--- src/rtl/writeback_arbiter_if.sv ---
// -----------------------------------------------------------------------------
// writeback_arbiter_if
// Bundles the register-file writeback traffic around writeback_arbiter.
//   pipe_wen/pipe_waddr/pipe_wdata : single-cycle pipeline writeback request
//   slow_valid/slow_waddr/slow_wdata: long-latency (load, mul/div) request
//   slow_ready                      : arbiter can take a slow request now
//   stall_pipe                      : pipeline must not issue a write now
//   rf_wen/rf_waddr/rf_wdata        : registered register-file write port
//   err_drop                        : sticky, a pipeline write was discarded
// Modports:
//   slave  : the arbiter side
//   master : the pipeline / slow-unit / register-file side
// -----------------------------------------------------------------------------
interface writeback_arbiter_if;
  logic        pipe_wen;
  logic [4:0]  pipe_waddr;
  logic [31:0] pipe_wdata;
  logic        slow_valid;
  logic [4:0]  slow_waddr;
  logic [31:0] slow_wdata;
  logic        slow_ready;
  logic        stall_pipe;
  logic        rf_wen;
  logic [4:0]  rf_waddr;
  logic [31:0] rf_wdata;
  logic        err_drop;

  modport slave (
    input  pipe_wen, pipe_waddr, pipe_wdata,
    input  slow_valid, slow_waddr, slow_wdata,
    output slow_ready, stall_pipe,
    output rf_wen, rf_waddr, rf_wdata, err_drop
  );

  modport master (
    output pipe_wen, pipe_waddr, pipe_wdata,
    output slow_valid, slow_waddr, slow_wdata,
    input  slow_ready, stall_pipe,
    input  rf_wen, rf_waddr, rf_wdata, err_drop
  );
endinterface

--- src/rtl/writeback_arbiter.sv ---
// -----------------------------------------------------------------------------
// writeback_arbiter
// Shares one register-file write port between the single-cycle pipeline and a
// long-latency source. Slow writes are buffered in a small in-order FIFO and
// normally fill idle pipeline slots; if the FIFO head waits STARVE_LIMIT
// cycles, stall_pipe pulses for one cycle and the head is forced through.
// Ports:
//   clk : sole clock, rising edge
//   rst : asynchronous, active-low reset
//   wb  : writeback_arbiter_if.slave (pipeline, slow source, rf port, err_drop)
// Parameters:
//   FIFO_DEPTH   : slow-write buffer entries (power of two, >= 2)
//   STARVE_LIMIT : cycles a buffered write may wait before stalling (1..15)
// -----------------------------------------------------------------------------
module writeback_arbiter #(
  parameter int FIFO_DEPTH   = 2,
  parameter int STARVE_LIMIT = 4
) (
  input  logic                clk,
  input  logic                rst,
  writeback_arbiter_if.slave  wb
);

  localparam int PTR_W = $clog2(FIFO_DEPTH);
  localparam int CNT_W = $clog2(FIFO_DEPTH + 1);

  // FIFO storage needs no reset: an entry is only read while count covers it.
  logic [4:0]       addr_mem [FIFO_DEPTH];
  logic [31:0]      data_mem [FIFO_DEPTH];

  logic [PTR_W-1:0] wr_ptr_reg, rd_ptr_reg;
  logic [CNT_W-1:0] count_reg, count_next;
  logic [3:0]       starve_reg, starve_next;
  logic             rf_wen_reg;
  logic [4:0]       rf_waddr_reg;
  logic [31:0]      rf_wdata_reg;
  logic             err_drop_reg;

  logic             fifo_empty;
  logic             stall;
  logic             pipe_valid;
  logic             grant_pipe;
  logic             grant_fifo;
  logic             drop;
  logic             push;
  logic             pop;

  assign fifo_empty = (count_reg == '0);
  assign stall      = (starve_reg == 4'(STARVE_LIMIT));

  // Writes to x0 are architecturally void: they never win the port.
  assign pipe_valid = wb.pipe_wen && (wb.pipe_waddr != 5'd0);

  // The starvation counter is cleared whenever the FIFO is empty, so a stall
  // always has a head entry to force through.
  assign grant_fifo = !fifo_empty && (stall || !pipe_valid);
  assign grant_pipe = pipe_valid && !stall;
  assign drop       = pipe_valid && stall;

  // No pass-through: a full buffer refuses even if it pops this cycle.
  assign wb.slow_ready = (count_reg < CNT_W'(FIFO_DEPTH));
  assign push          = wb.slow_valid && wb.slow_ready && (wb.slow_waddr != 5'd0);
  assign pop           = grant_fifo;

  always_comb begin
    count_next = count_reg;
    case ({push, pop})
      2'b10:   count_next = count_reg + CNT_W'(1);
      2'b01:   count_next = count_reg - CNT_W'(1);
      default: count_next = count_reg;
    endcase
  end

  always_comb begin
    starve_next = starve_reg;
    if (pop || fifo_empty) begin
      starve_next = 4'd0;
    end else if (starve_reg != 4'(STARVE_LIMIT)) begin
      starve_next = starve_reg + 4'd1;
    end
  end

  always_ff @(posedge clk) begin
    if (push) begin
      addr_mem[wr_ptr_reg] <= wb.slow_waddr;
      data_mem[wr_ptr_reg] <= wb.slow_wdata;
    end
  end

  always_ff @(posedge clk or negedge rst) begin
    if (!rst) begin
      wr_ptr_reg   <= '0;
      rd_ptr_reg   <= '0;
      count_reg    <= '0;
      starve_reg   <= 4'd0;
      rf_wen_reg   <= 1'b0;
      rf_waddr_reg <= 5'd0;
      rf_wdata_reg <= 32'd0;
      err_drop_reg <= 1'b0;
    end else begin
      // Power-of-two depth: pointer overflow is the modulo wrap.
      if (push) wr_ptr_reg <= wr_ptr_reg + PTR_W'(1);
      if (pop)  rd_ptr_reg <= rd_ptr_reg + PTR_W'(1);
      count_reg  <= count_next;
      starve_reg <= starve_next;

      rf_wen_reg <= grant_pipe || grant_fifo;
      if (grant_pipe) begin
        rf_waddr_reg <= wb.pipe_waddr;
        rf_wdata_reg <= wb.pipe_wdata;
      end else if (grant_fifo) begin
        rf_waddr_reg <= addr_mem[rd_ptr_reg];
        rf_wdata_reg <= data_mem[rd_ptr_reg];
      end

      if (drop) err_drop_reg <= 1'b1;
    end
  end

  assign wb.stall_pipe = stall;
  assign wb.rf_wen     = rf_wen_reg;
  assign wb.rf_waddr   = rf_waddr_reg;
  assign wb.rf_wdata   = rf_wdata_reg;
  assign wb.err_drop   = err_drop_reg;

endmodule

--- src/flat_wrapper.sv ---
// flat-port wrapper written by rule: the top's interface ports become plain ports
module writeback_arbiter_flat 
#(
  parameter int FIFO_DEPTH   = 2,
  parameter int STARVE_LIMIT = 4
)
  (clk, rst, wb_pipe_wen, wb_pipe_waddr, wb_pipe_wdata, wb_slow_valid, wb_slow_waddr, wb_slow_wdata, wb_slow_ready, wb_stall_pipe, wb_rf_wen, wb_rf_waddr, wb_rf_wdata, wb_err_drop);
  writeback_arbiter_if wb_i ();
  input  logic clk;
  input  logic rst;
  input wire logic [$bits(wb_i.pipe_wen)-1:0] wb_pipe_wen;
  input wire logic [$bits(wb_i.pipe_waddr)-1:0] wb_pipe_waddr;
  input wire logic [$bits(wb_i.pipe_wdata)-1:0] wb_pipe_wdata;
  input wire logic [$bits(wb_i.slow_valid)-1:0] wb_slow_valid;
  input wire logic [$bits(wb_i.slow_waddr)-1:0] wb_slow_waddr;
  input wire logic [$bits(wb_i.slow_wdata)-1:0] wb_slow_wdata;
  output wire logic [$bits(wb_i.slow_ready)-1:0] wb_slow_ready;
  output wire logic [$bits(wb_i.stall_pipe)-1:0] wb_stall_pipe;
  output wire logic [$bits(wb_i.rf_wen)-1:0] wb_rf_wen;
  output wire logic [$bits(wb_i.rf_waddr)-1:0] wb_rf_waddr;
  output wire logic [$bits(wb_i.rf_wdata)-1:0] wb_rf_wdata;
  output wire logic [$bits(wb_i.err_drop)-1:0] wb_err_drop;
  assign wb_i.pipe_wen = wb_pipe_wen;
  assign wb_i.pipe_waddr = wb_pipe_waddr;
  assign wb_i.pipe_wdata = wb_pipe_wdata;
  assign wb_i.slow_valid = wb_slow_valid;
  assign wb_i.slow_waddr = wb_slow_waddr;
  assign wb_i.slow_wdata = wb_slow_wdata;
  assign wb_slow_ready = wb_i.slow_ready;
  assign wb_stall_pipe = wb_i.stall_pipe;
  assign wb_rf_wen = wb_i.rf_wen;
  assign wb_rf_waddr = wb_i.rf_waddr;
  assign wb_rf_wdata = wb_i.rf_wdata;
  assign wb_err_drop = wb_i.err_drop;
  writeback_arbiter #(.FIFO_DEPTH(FIFO_DEPTH), .STARVE_LIMIT(STARVE_LIMIT)) u_core (.clk(clk), .rst(rst), .wb(wb_i));
endmodule
--- config.mk ---
export PLATFORM = asap7
export DESIGN_NAME = writeback_arbiter_flat
export DESIGN_NICKNAME = d
export VERILOG_FILES = /design/src/rtl/writeback_arbiter_if.sv /design/src/rtl/writeback_arbiter.sv /design/src/flat_wrapper.sv
export SDC_FILE = /design/constraint.sdc
export NUM_CORES = 1
export LEC_CHECK = 0
export ABC_AREA = 1
export BUFFER_PORTS_ARGS = -buffer_cell BUFx2_ASAP7_75t_R
export CELL_PAD_IN_SITES_DETAIL_PLACEMENT = 1
export CELL_PAD_IN_SITES_GLOBAL_PLACEMENT = 1
export CORE_MARGIN = 2
export CORE_UTILIZATION = 48
export CORNER = BC
export DETAILED_ROUTE_END_ITERATION = 7
export PLACE_DENSITY = 0.95
export SLEW_MARGIN = 10
export SYNTH_ARGS = -nofsm -noshare
export SYNTH_HDL_FRONTEND = slang
export SYNTH_SLANG_ARGS = --single-unit
--- constraint.sdc ---
# times in ps, capacitances in fF
create_clock -name clk -period 340 [get_ports clk]
set_input_delay 68 -clock clk [delete_from_list [all_inputs] [get_ports clk]]
set_output_delay 68 -clock clk [all_outputs]
set_load 2 [all_outputs]
== Yosys cells after proc, flatten, opt, wreduce, memory -nomap -nowiden ==
Memories as Yosys holds them, arrays and structs flattened.
Cells that the tools add are included.
Word-level totals
  bits of input ports: 78
  memories: 2
  output and inout bits: 41
  bits in registers: 47
  bits in writable memories: 74
Memory list
  u_core.data_mem: depth 2, bits a word 32, rd ports 1, clocked after memory_dff 0, wr ports 1, RTL line writeback_arbiter.sv:29  | logic [31:0] data_mem [FIFO_DEPTH];
  u_core.addr_mem: depth 2, bits a word 5, rd ports 1, clocked after memory_dff 0, wr ports 1, RTL line writeback_arbiter.sv:28  | logic [4:0] addr_mem [FIFO_DEPTH];
Cells by class
  reductions and logical operators: 18
  add/subtract/negate cells: 5
  equality and inequality tests: 4
  mux-type cells: 9
  magnitude comparators: 1
Operators by type and width (number)
  $mux W32: 2
  $mux W5: 2
  $reduce_bool A5 Y1: 2
  $mux W4: 2
  $logic_and A1 B1 Y1: 6
  $reduce_bool A2 Y1: 3
  $add A4 B1 Y4 const B: 1
  $eq A4 B3 Y1 const B: 1
  $ne A4 B3 Y1 const B: 1
  $pmux W2 S2: 1
  $logic_not A1 Y1: 3
  $logic_or A1 B1 Y1: 3
  $add A1 B1 Y1 const B: 2
  $add A2 B1 Y2 const B: 1
  $eq A2 B1 Y1 const B: 1
  $eq A2 B2 Y1 const B: 1
  $logic_not A2 Y1: 1
  $lt A2 B2 Y1 const B: 1
  $mux W1: 2
  $sub A2 B1 Y2 const B: 1

== Depth between registers and ports, before layout ==
Gate-level depths: netlist of run 1.
  word-level depth: 7
  depth in mapped cells: 8
  depth with buffers taken out: 7

== Worst setup path after synthesis of run 1 ==
Ideal clock, no wire load.
  path type: input -> register
  from: in wb_pipe_waddr[3]
  to: reg u_core.rf_wdata_reg[10], in the netlist u_core.wb.rf_wdata[10]
  setup slack: 135.6 ps
  arrival: 189.4 ps
  stages on the path: 8
  buffers on the path: 1
  setup time: 15.0 ps
  path through: NOR2x1 -> INVx1 -> OAI21x1 -> NOR2x2 -> BUFx3 -> NOR2x1 -> NOR2x1 -> NAND2x1
On the way
  longest elaborated chain between the ends: 6
RTL lines
  from (decl): RTL line flat_wrapper.sv:12  | input wire logic [$bits(wb_i.pipe_waddr)-1:0] wb_pipe_waddr;
  $reduce_bool A5 Y1 *: RTL line writeback_arbiter.sv:52  | assign pipe_valid = wb.pipe_wen && (wb.pipe_waddr != 5'd0);
  $logic_and A1 B1 Y1 *: RTL line writeback_arbiter.sv:52
  $logic_not A1 Y1: RTL line writeback_arbiter.sv:56  | assign grant_fifo = !fifo_empty && (stall || !pipe_valid);
  $logic_or A1 B1 Y1: RTL line writeback_arbiter.sv:56
  $logic_and A1 B1 Y1: RTL line writeback_arbiter.sv:56
  $reduce_bool A2 Y1 (no line)
  to (signal assigned): RTL line writeback_arbiter.sv:110  | rf_wdata_reg <= wb.pipe_wdata;
  to (signal assigned): RTL line writeback_arbiter.sv:113  | rf_wdata_reg <= data_mem[rd_ptr_reg];
  to (decl): RTL line writeback_arbiter.sv:36  | logic [31:0] rf_wdata_reg;
Mark *: on every way between the ends. The rest lies on a longest branch, timed or not.
A chain may end at the register's enable or synchronous reset.

== Worst setup path in the final report of run 1 ==
  from: reg u_core.starve_reg[0]
  to: out wb_stall_pipe
On the way
  longest elaborated chain between the ends: 1
RTL lines
  from (decl): RTL line writeback_arbiter.sv:33  | logic [3:0] starve_reg, starve_next;
  from (signal assigned): RTL line writeback_arbiter.sv:105  | starve_reg <= starve_next;
  $eq A4 B3 Y1: RTL line writeback_arbiter.sv:49  | assign stall = (starve_reg == 4'(STARVE_LIMIT));
  to (decl): RTL line flat_wrapper.sv:18  | output wire logic [$bits(wb_i.stall_pipe)-1:0] wb_stall_pipe;
No other way between the ends.

==> insert_results.sql, run 1 <==
INSERT INTO impl_metrics (metric_group, metric, value, unit) VALUES
('outcome', 'outcome', 'complete, no violations', ''),
('placement', 'io_buffer_count', '118', ''),
('global_route', 'gr-usage-all-layers', '7.806', '%'),
('cells_and_area', 'final_common_cell', 'NAND2x1_ASAP7_75t_R', ''),
('worst_setup_path', 'worst-r2r-cell-count', '8', ''),
('hold_path', 'hold_depth', '3', ''),
('hold_path', 'worstHoldEndpoint', 'u_core.wb.rf_wdata[30]$_DFFE_PN0P_', ''),
('routing', 'first_iter_violations', '150', ''),
('cts', 'clock_sink_count', '121', ''),
('power_and_ir_drop', 'ir_worst_vdd', '7.118', 'mV'),
('routing', 'wl', '2024', 'microns'),
('worst_setup_path', 'setup.worst_path.start_class', 'register', ''),
('worst_setup_path', 'worst_ep_required_time', '272', 'ps'),
('cells_and_area', 'largest_reg_flops', '64', ''),
('sta', 'skew', '3.942', 'ps'),
('global_route', 'grt_start_max_net_pins', '48', ''),
('cts', 'clk_path_buf_depth', '2', ''),
('global_route', 'overflow', '0', ''),
('cells_and_area', 'fillCellCount', '1398', ''),
('routing', 'detailedRoute.firstPassIterationCount', '4', ''),
('cts', 'cts_resized', '0', ''),
('logic_synthesis', 'synth_area', '90.98', 'sq um'),
('sta', 'grt_setup_unrepaired', 'no', ''),
('cells_and_area', 'design.final.nets', '963', ''),
('die', 'floorplan.rows', '50', ''),
('cts', 'cts-hold-fix-buffers', '0', ''),
('sta', 'setup_viol_count_final', '0', ''),
('worst_setup_path', 'endpoint_kind', 'output port', ''),
('placement', 'place_worst_setup_slack', '88.64', 'ps'),
('cells_and_area', 'layout_common_cells', 'NAND2x1_ASAP7_75t_R, BUFx2_ASAP7_75t_R, NOR2x1_ASAP7_75t_R, INVx1_ASAP7_75t_R', ''),
('worst_setup_path', 'critical_path_arrival', '185', 'ps'),
('logic_synthesis', 'ys_seq_elements', '121', ''),
('cts', 'numCtsBuffers', '17', ''),
('sta', 'final_min_period_over_clock_period', '74.51', '%'),
('routing', 'm3_length', '933', 'microns'),
('global_route', 'grt_pass1_wl', '3187', 'microns'),
('logic_synthesis', 'seq_area_frac_synth', '43.30', '%'),
('sta', 'timing.final.max_slew_violations', '0', ''),
('sta', 'hold-worst-slack', '21.68', 'ps'),
('logic_synthesis', 'synth_cell_types', '24', ''),
('worst_setup_path', 'r2r-start', 'u_core.starve_reg[0]$_DFF_PN0_', ''),
('worst_setup_path', 'cp_max_fo', '9', ''),
('power_and_ir_drop', 'power.static_leakage', '59.38', 'nW'),
('routing', 'number_of_vias_per_cell', '6.379', ''),
('worst_setup_path', 'path_class', 'reg -> out', ''),
('cells_and_area', 'diode_insertion_count_for_antenna_repair', '0', ''),
('cts', 'cts_tree', 'built', ''),
('routing', 'm4_wl_post_dr', '169', 'microns'),
('sta', 'final-hold-violation-count', '0', ''),
('die', 'floorplan.io_pins', '119', ''),
('cts', 'later_pin_clock_latency_in_the_skew_report', '61', 'ps'),
('sta', 'worstMarginPinSlew', '171.0', 'ps'),
('routing', 'post_drt_wl_per_cell', '2.028', 'microns'),
('logic_synthesis', 'synthesis.yosys.warnings', '1', ''),
('worst_setup_path', 'setup.reg_to_reg.worst_slack', '101', 'ps'),
('die', 'start_util', '49.33', '%'),
('cts', 'clock_tree.htree_level_count', '4', ''),
('placement', 'globalplace.congestion', '0.5460', ''),
('routing', 'antenna_left', '0', ''),
('die', 'die-height', '17.77', 'microns'),
('cells_and_area', 'final_layout_size_suffix_gt1_share', '23.94', '%'),
('logic_synthesis', 'netlist_instances', '734', ''),
('hold_path', 'min_path_type', 'in -> reg', ''),
('die', 'die_x', '17.77', 'microns'),
('sta', 'fmaxAchievable', '3948', 'MHz'),
('routing', 'routed-via-count', '6366', ''),
('cells_and_area', 'stdcell_count', '998', ''),
('global_route', 'first_global_vias', '6137', ''),
('logic_synthesis', 'syn-mean-instance-area', '0.1239', 'sq um'),
('die', 'die_area', '315.7', 'sq um'),
('routing', 'route.detailed.drc', '0', '');
## cell usage after synthesis, drive strengths merged
library cell	count	area share [%]
NAND2	148	14
DFFHQN	74	24
XOR2	5	0.88
AND2	1	0.096
AOI21	11	1.4
DFFASRHQN	47	20
BUF	45	4.0
AND3	68	6.5
OA21	39	4.4
NOR2	104	10
INV	99	4.9
NAND3	2	0.35
OAI21	8	1.0
NOR3	8	1.6
TIEHI	1	0.048
AO21	74	7.1
## kinds of logic (layout without fill, tap and decap cells)
group | Yosys count | in the layout | synth area share (%)
and+or+nand+nor | 331 | 331 | 32.96
AOI/OAI and AO/OA | 132 | 132 | 13.93
xor gates and xnor gates | 5 | 5 | 0.8814
other | 1 | 47 | 0.04808
DFF | 121 | 121 | 43.30
buffers and inverters | 144 | 262 | 8.878
## per-stage QoR
step / cell area, sq um / power (mW) / utilization [%]
2_1_floorplan: 92.99 / 2.326 / -
3_3_place_gp: 102.4 / 2.545 / 55.52
3_5_place_dp: 102.4 / 2.565 / 55.52
6_report: 107.4 / 3.141 / 58.21
5_1_grt: 107.4 / 3.254 / 58.21
4_1_cts: 107.4 / 3.156 / 58.21
## area by class of cell
type                    instances  area (sq um)  share of cell area [%]
multi-input cells             468         43.52                   40.54
flip-flops and latches        121         39.40                   36.70
repair buffers                131         10.09                   9.398
clock buffers                  26         4.520                   4.210
inverters                      99         4.418                   4.115
well taps                     100         2.916                   2.716
tie cells                      47         2.056                   1.915
clock inverters                 6        0.4374                  0.4074
## routing by layer
| metal | global-route usage, % | share of wire (%) | vias up |
|---|---|---|---|
| M6 | 0 | 0 | 0 |
| M3 | 14.68 | 46 | 292 |
| M4 | 2.839 | 8.3 | 110 |
| M2 | 17.06 | 39 | 3432 |
| M5 | 3.816 | 6.4 | 0 |
| M7 | 0 | 0 | - |
| M1 | - | - | 2532 |
## how the worst max path moves through the flow
stage / cells past startpoint / startpoint / to
global route: 3 / u_core.starve_reg[0]$_DFF_PN0_ / wb_stall_pipe
floorplan: 8 / wb_pipe_waddr[3] / u_core.wb.rf_wdata[10]$_DFFE_PN0P_
CTS: 3 / u_core.starve_reg[0]$_DFF_PN0_ / wb_stall_pipe
detailed placement: 9 / wb_pipe_waddr[4] / u_core.wb.rf_wdata[15]$_DFFE_PN0P_
finish: 3 / u_core.starve_reg[0]$_DFF_PN0_ / wb_stall_pipe
global placement: 9 / wb_pipe_waddr[4] / u_core.wb.rf_wdata[17]$_DFFE_PN0P_
## power by group
| group | internal, mW | leakage, nW | switching [mW] |
|---|---|---|---|
| clock | 0.364 | 4.44 | 0.224 |
| combinational | 0.630 | 38.4 | 0.808 |
| sequential | 0.970 | 16.5 | 0.145 |
| total | 1.96 | 59.4 | 1.18 |
## critical path, cell delays in order (launching register included)
cell and delay [ps]:
DFFASRHQNx1_ASAP7_75t_R 52, NAND2x2_ASAP7_75t_R 19, NOR3x2_ASAP7_75t_R 27, BUFx2_ASAP7_75t_R 26
No activity file was read; power rests on OpenSTA's default activity.
==> run 2: changes to the inputs <==
--- a/config.mk
+++ b/config.mk
@@ -10,10 +10,10 @@
 export CELL_PAD_IN_SITES_DETAIL_PLACEMENT = 1
 export CELL_PAD_IN_SITES_GLOBAL_PLACEMENT = 1
 export CORE_MARGIN = 2
-export CORE_UTILIZATION = 48
+export CORE_UTILIZATION = 40
 export CORNER = BC
 export DETAILED_ROUTE_END_ITERATION = 7
-export PLACE_DENSITY = 0.95
+export PLACE_DENSITY = 0.86
 export SLEW_MARGIN = 10
 export SYNTH_ARGS = -nofsm -noshare
 export SYNTH_HDL_FRONTEND = slang
==> constraint.sdc (replaced) <==
# times in ps, capacitances in fF
create_clock -name clk -period 220 [get_ports clk]
set_input_delay 44 -clock clk [delete_from_list [all_inputs] [get_ports clk]]
set_output_delay 44 -clock clk [all_outputs]
set_load 2 [all_outputs]
==> insert_results.sql, run 2 (same netlist as run 1, synthesis figures left out) <==
INSERT INTO impl_metrics (metric_group, metric, value, unit) VALUES
('cts', 'cts.root.buffer_cell', 'BUFx4_ASAP7_75t_R', ''),
('die', 'floorplan.io_pins', '119', ''),
('routing', 'first_iter_violations', '132', ''),
('routing', 'route.detailed.drc', '0', ''),
('job', 'maxCapViolCount', '0', ''),
('global_route', 'overflow', '0', ''),
('routing', 'm3_length', '938', 'microns'),
('die', 'coreArea', '222.9', 'sq um'),
('cts', 'numCtsBuffers', '17', ''),
('worst_setup_path', 'crit_chain', 'NAND2x2 > NOR3x2 > BUFx6f > INVx5 > AOI21x1 > BUFx3 > INVx3 > OAI21x1 > NAND2x1', ''),
('power_and_ir_drop', 'combPwrFrac', '45.1', '%'),
('worst_setup_path', 'largest_stage_delay_on_the_critical_path', '49', 'ps'),
('power_and_ir_drop', 'power.static_leakage', '63.79', 'nW'),
('routing', 'detailedRoute.firstPassIterationCount', '3', ''),
('sta', 'slew_hr', '48.72', '%'),
('routing', 'routed-via-count', '6501', ''),
('worst_setup_path', 'path_class', 'reg -> reg', ''),
('routing', 'post_drt_wl_per_cell', '1.949', 'microns'),
('worst_setup_path', 'critPathBufInv', '4', ''),
('worst_setup_path', 'setup.worst_path.start_class', 'register', ''),
('routing', 'wl', '2062', 'microns'),
('cts', 'path_clk_slew', '12', 'ps'),
('cells_and_area', 'area_delta_synth_final', '23.85', '%'),
('power_and_ir_drop', 'p_int', '3.191', 'mW'),
('cts', 'later_pin_clock_latency_in_the_skew_report', '62', 'ps'),
('power_and_ir_drop', 'swShare', '36.84', '%'),
('cts', 'clock_sink_count', '121', ''),
('cells_and_area', 'largest_reg_flops', '64', ''),
('power_and_ir_drop', 'share_clk_of_total_power', '21.4', '%'),
('sta', 'final-hold-violation-count', '0', ''),
('global_route', 'grt_pass1_wl', '3250', 'microns'),
('power_and_ir_drop', 'ir_worst_vdd', '9.233', 'mV'),
('hold_path', 'min_path_type', 'in -> reg', ''),
('global_route', 'first_global_vias', '6170', ''),
('sta', 'worstMarginPinSlew', '164.1', 'ps'),
('die', 'die_x', '19.08', 'microns'),
('outcome', 'outcome', 'complete, no violations', ''),
('placement', 'io_buffer_count', '118', ''),
('placement', 'globalplace.congestion', '0.5364', ''),
('cells_and_area', 'design.final.nets', '1013', ''),
('die', 'die_area', '364.1', 'sq um'),
('die', 'die-height', '19.08', 'microns'),
('sta', 'timing.final.max_slew_violations', '0', ''),
('power_and_ir_drop', 'power-per-cell-area', '44840', 'nW/um^2'),
('sta', 'final.setup.tns', '0', 'ps'),
('worst_setup_path', 'critical_path_arrival', '255', 'ps'),
('die', 'start_util', '40.81', '%'),
('routing', 'm4_wl_post_dr', '130', 'microns'),
('sta', 'skew', '4.673', 'ps'),
('die', 'floorplan.rows', '55', ''),
('cts', 'cts_resized', '0', ''),
('routing', 'routedLengthm2', '874', 'microns'),
('cts', 'clk_path_buf_depth', '2', ''),
('power_and_ir_drop', 'report.power.total', '5.052', 'mW'),
('cells_and_area', 'diode_insertion_count_for_antenna_repair', '0', ''),
('worst_setup_path', 'worst_path_max_delay_cell', 'DFFASRHQNx1_ASAP7_75t_R', ''),
('cells_and_area', 'layout_common_cells', 'BUFx2_ASAP7_75t_R, NAND2x1_ASAP7_75t_R, NOR2x1_ASAP7_75t_R, INVx1_ASAP7_75t_R', ''),
('sta', 'fmaxAchievable', '4774', 'MHz'),
('cts', 'cts_tree', 'built', ''),
('sta', 'min_period', '209.5', 'ps'),
('cells_and_area', 'fillCellCount', '1603', ''),
('worst_setup_path', 'path_delay_family', 'buffers and inverters', ''),
('cts', 'clock_tree.htree_level_count', '4', ''),
('cells_and_area', 'final_layout_size_suffix_gt1_share', '27.95', '%'),
('sta', 'final_min_period_over_clock_period', '95.22', '%'),
('global_route', 'gr-usage-all-layers', '6.914', '%'),
('placement', 'dp_hpwl', '1528', 'microns'),
('power_and_ir_drop', 'seq_power_share', '33.5', '%'),
('sta', 'setup_viol_count_final', '0', ''),
('power_and_ir_drop', 'switching_power', '1.862', 'mW'),
('worst_setup_path', 'worst_ep_required_time', '266', 'ps'),
('cells_and_area', 'sequential_cell_area', '39.40', 'sq um'),
('routing', 'number_of_vias_per_cell', '6.145', ''),
('cells_and_area', 'final_common_cell', 'BUFx2_ASAP7_75t_R', ''),
('sta', 'grt_setup_unrepaired', 'no', ''),
('cells_and_area', 'multi_input_area', '43.52', 'sq um'),
('worst_setup_path', 'endpoint_kind', 'register', ''),
('global_route', 'grt_start_max_net_pins', '48', ''),
('routing', 'antenna_left', '0', ''),
('worst_setup_path', 'cp_max_fo', '13', '');
[run 2: area by class of cell]
class / instances / area share, %
inverter: 99 / 3.921
tap: 110 / 2.847
sequential: 121 / 34.96
timing repair buffer: 181 / 12.53
multi-input combinational: 468 / 38.63
tie: 47 / 1.825
clock buffer: 23 / 4.529
clock inverter: 9 / 0.7635
[run 2: path summary, 6_finish.rpt]
kind                                                   from  depth (start not counted)  slack, ps                                 end
max                          u_core.starve_reg[0]$_DFF_PN0_                          9         11   u_core.wb.rf_waddr[2]$_DFFE_PN0P_
min reg2reg                u_core.data_mem[0][16]$_DFFE_PP_                          2         45    u_core.data_mem[0][16]$_DFFE_PP_
max in group asynchronous                               rst                          1        168   u_core.wb.rf_wdata[1]$_DFFE_PN0P_
min in group asynchronous                               rst                          1         11  u_core.wb.rf_wdata[17]$_DFFE_PN0P_
min                                       wb_pipe_wdata[31]                          4          4  u_core.wb.rf_wdata[31]$_DFFE_PN0P_
max reg2reg                  u_core.starve_reg[0]$_DFF_PN0_                          9         11   u_core.wb.rf_waddr[2]$_DFFE_PN0P_
[run 2: stage by stage]
| step | hold WS [ps] | area (sq um) | worst slack [ps] | std cells | util [%] |
|---|---|---|---|---|---|
| floorplan | 27.10 | 92.99 | 29.24 | 780 | - |
| global placement | 44.07 | 103.8 | 21.65 | 987 | 46.55 |
| detailed placement | 44.58 | 103.8 | 16.86 | 987 | 46.55 |
| CTS | 0.3989 | 112.6 | 12.91 | 1057 | 50.51 |
| global route | 1.057 | 112.7 | 4.296 | 1058 | 50.54 |
| finish | 3.870 | 112.7 | 10.52 | 1058 | 50.54 |
[run 2: routing by layer]
layer / global-route usage [%] / vias up
M1: - / 2632
M2: 16.07 / 3479
M3: 13.00 / 294
M4: 1.747 / 94
M5: 3.056 / 2
M6: 0 / 0
M7: 0 / -
[run 2: timing repair]
item / CTS / global route
hold buffers: 35 / 1
endpoints found under the hold margin: 35 / 1
setup endpoints to repair: 1 / 0
setup buffers: 4 / 0
[run 2: power groups by stage]
stage	sequential, mW	combinational [mW]	clock (mW)
2_1_floorplan	1.69	1.90	0
3_3_place_gp	1.71	2.24	0
3_5_place_dp	1.72	2.27	0
4_1_cts	1.69	2.30	1.09
5_1_grt	1.71	2.40	1.12
6_report	1.69	2.28	1.08
[run 2: worst register-to-register path: stages (launching register included)]
cell                     delay, ps
DFFASRHQNx1_ASAP7_75t_R         49
NAND2x2_ASAP7_75t_R             18
NOR3x2_ASAP7_75t_R              14
BUFx6f_ASAP7_75t_R              19
INVx5_ASAP7_75t_R               12
AOI21x1_ASAP7_75t_R             15
BUFx3_ASAP7_75t_R               32
INVx3_ASAP7_75t_R               17
OAI21x1_ASAP7_75t_R             11
NAND2x1_ASAP7_75t_R              9
==> run 3: changes to the inputs <==
--- a/config.mk
+++ b/config.mk
@@ -14,6 +14,7 @@
 export CORNER = BC
 export DETAILED_ROUTE_END_ITERATION = 7
 export PLACE_DENSITY = 0.86
+export RECOVER_POWER = 50
 export SLEW_MARGIN = 10
 export SYNTH_ARGS = -nofsm -noshare
 export SYNTH_HDL_FRONTEND = slang
==> insert_results.sql, run 3 (same netlist as run 1, synthesis figures left out) <==
INSERT INTO impl_metrics (metric_group, metric, value, unit) VALUES
('outcome', 'outcome', 'complete, no violations', ''),
('sta', 'final_min_period_over_clock_period', '95.05', '%'),
('routing', 'post_drt_wl_per_cell', '1.952', 'microns'),
('worst_setup_path', 'worst_ep_required_time', '266', 'ps'),
('cells_and_area', 'final_common_cell', 'BUFx2_ASAP7_75t_R', ''),
('routing', 'route.detailed.drc', '0', ''),
('die', 'coreArea', '222.9', 'sq um'),
('global_route', 'first_global_vias', '6170', ''),
('cts', 'cts_tree', 'built', ''),
('sta', 'final-hold-violation-count', '0', ''),
('placement', 'globalplace.congestion', '0.5364', ''),
('sta', 'fmaxAchievable', '4782', 'MHz'),
('die', 'floorplan.io_pins', '119', ''),
('sta', 'skew', '3.785', 'ps'),
('global_route', 'grt_pass1_wl', '3250', 'microns'),
('sta', 'final.setup.tns', '0', 'ps'),
('routing', 'm4_wl_post_dr', '135', 'microns'),
('power_and_ir_drop', 'ir_worst_vdd', '9.230', 'mV'),
('placement', 'io_buffer_count', '118', ''),
('global_route', 'grt_start_max_net_pins', '48', ''),
('die', 'die-height', '19.08', 'microns'),
('routing', 'first_iter_violations', '137', ''),
('global_route', 'overflow', '0', ''),
('power_and_ir_drop', 'power.static_leakage', '63.27', 'nW'),
('cells_and_area', 'design.final.nets', '1013', ''),
('sta', 'worstMarginPinSlew', '164.4', 'ps'),
('routing', 'm3_length', '944', 'microns'),
('cts', 'cts_resized', '0', ''),
('routing', 'wl', '2065', 'microns'),
('worst_setup_path', 'endpoint_kind', 'register', ''),
('routing', 'detailedRoute.firstPassIterationCount', '4', ''),
('placement', 'dp_hpwl', '1528', 'microns'),
('cells_and_area', 'layout.cell_area.non_filler', '112.4', 'sq um'),
('cells_and_area', 'largest_reg_flops', '64', ''),
('cells_and_area', 'diode_insertion_count_for_antenna_repair', '0', ''),
('sta', 'setup_viol_count_final', '0', ''),
('worst_setup_path', 'cp_max_fo', '13', ''),
('sta', 'min_period', '209.1', 'ps'),
('worst_setup_path', 'critical_path_arrival', '255', 'ps'),
('sta', 'slew_hr', '48.62', '%'),
('cts', 'later_pin_clock_latency_in_the_skew_report', '61', 'ps'),
('worst_setup_path', 'setup.worst_path.start_class', 'register', ''),
('worst_setup_path', 'path_class', 'reg -> reg', ''),
('routing', 'routedLengthm2', '866', 'microns'),
('cells_and_area', 'area_delta_synth_final', '23.54', '%'),
('die', 'die_area', '364.1', 'sq um'),
('global_route', 'gr-usage-all-layers', '6.914', '%'),
('power_and_ir_drop', 'power-per-cell-area', '44860', 'nW/um^2'),
('sta', 'grt_setup_unrepaired', 'no', ''),
('cts', 'numCtsBuffers', '17', ''),
('die', 'die_x', '19.08', 'microns'),
('cells_and_area', 'layout_common_cells', 'BUFx2_ASAP7_75t_R, NAND2x1_ASAP7_75t_R, NOR2x1_ASAP7_75t_R, INVx1_ASAP7_75t_R', ''),
('cts', 'clk_path_buf_depth', '2', ''),
('die', 'floorplan.rows', '55', ''),
('hold_path', 'min_path_type', 'in -> reg', ''),
('cts', 'clock_sink_count', '121', ''),
('placement', 'cell_area_placed', '103.8', 'sq um'),
('routing', 'routed-via-count', '6531', ''),
('routing', 'number_of_vias_per_cell', '6.173', ''),
('routing', 'antenna_left', '0', ''),
('job', 'maxCapViolCount', '0', ''),
('cts', 'cts.root.buffer_cell', 'BUFx4_ASAP7_75t_R', ''),
('cells_and_area', 'fillCellCount', '1605', ''),
('sta', 'timing.final.max_slew_violations', '0', ''),
('cts', 'path_clk_slew', '12', 'ps'),
('die', 'start_util', '40.81', '%'),
('cts', 'clock_tree.htree_level_count', '4', ''),
('cells_and_area', 'final_layout_size_suffix_gt1_share', '27.95', '%');
run 3: cell count changes in the layout (fill, tap and decap cells not counted):
cell                change
BUFx2_ASAP7_75t_R       +7
BUFx3_ASAP7_75t_R       -4
BUFx6f_ASAP7_75t_R      -3
run 3: timing repair:
action / in CTS / in global routing
setup buffers: 4 / 0
hold buffers: 35 / 1
endpoints found under the hold margin: 35 / 1
endpoints found under the setup margin: 1 / 0
run 3: final timing paths:
kind                            cells past startpoint  slack [ps]                                  to                       startpoint
worst min-delay path                                4           4  u_core.wb.rf_wdata[31]$_DFFE_PN0P_                wb_pipe_wdata[31]
worst max register to register                      9          11   u_core.wb.rf_waddr[2]$_DFFE_PN0P_   u_core.starve_reg[0]$_DFF_PN0_
worst min register to register                      2          45     u_core.data_mem[0][3]$_DFFE_PP_  u_core.data_mem[0][3]$_DFFE_PP_
max in group asynchronous                           1         168   u_core.wb.rf_wdata[1]$_DFFE_PN0P_                              rst
worst max-delay path                                9          11   u_core.wb.rf_waddr[2]$_DFFE_PN0P_   u_core.starve_reg[0]$_DFF_PN0_
min in group asynchronous                           1          11  u_core.wb.rf_wdata[17]$_DFFE_PN0P_                              rst
run 3: worst max-delay path, cell delays in order, from the launching register on:
cell                     delay (ps)
DFFASRHQNx1_ASAP7_75t_R          49
NAND2x2_ASAP7_75t_R              18
NOR3x2_ASAP7_75t_R               14
BUFx6f_ASAP7_75t_R               18
INVx5_ASAP7_75t_R                11
AOI21x1_ASAP7_75t_R              14
BUFx3_ASAP7_75t_R                31
INVx3_ASAP7_75t_R                15
OAI21x1_ASAP7_75t_R              11
NAND2x1_ASAP7_75t_R               9
run 3: power by group:
part | internal (mW) | switching, mW
Sequential | 1.50 | 0.192
Combinational | 0.998 | 1.27
Clock | 0.685 | 0.394
run 3: layout make-up:
| type | count | area [sq um] | share of cell area (%) |
|---|---|---|---|
| multi-input cells | 468 | 43.52 | 38.72 |
| well taps | 110 | 3.208 | 2.854 |
| clock inverters | 9 | 0.8602 | 0.7653 |
| tie cells | 47 | 2.056 | 1.829 |
| repair buffers | 181 | 13.84 | 12.31 |
| inverters | 99 | 4.418 | 3.930 |
| flip-flops and latches | 121 | 39.40 | 35.05 |
| clock buffers | 23 | 5.103 | 4.540 |
run 3: metal layers:
layer | global-route usage (%) | up-vias | part of all wire [%]
M1 | - | 2632 | -
M2 | 16.07 | 3505 | 42
M3 | 13.00 | 298 | 46
M4 | 1.747 | 94 | 6.5
M5 | 3.056 | 2 | 5.7
M6 | 0 | 0 | 0
M7 | 0 | - | 0
run 3: stage by stage:
stage          hold WS [ps]  total power [mW]  setup WS [ps]  util (%)  instances
4_1_cts              0.3989             5.082          12.91     50.51       1057
3_3_place_gp          44.07             3.954          21.65     46.55        987
2_1_floorplan         27.10             3.594          29.24         -        780
6_report              3.870             5.042          10.90     50.42       1058
5_1_grt               1.057             5.224          4.553     50.42       1058
3_5_place_dp          44.58             3.985          16.86     46.55        987
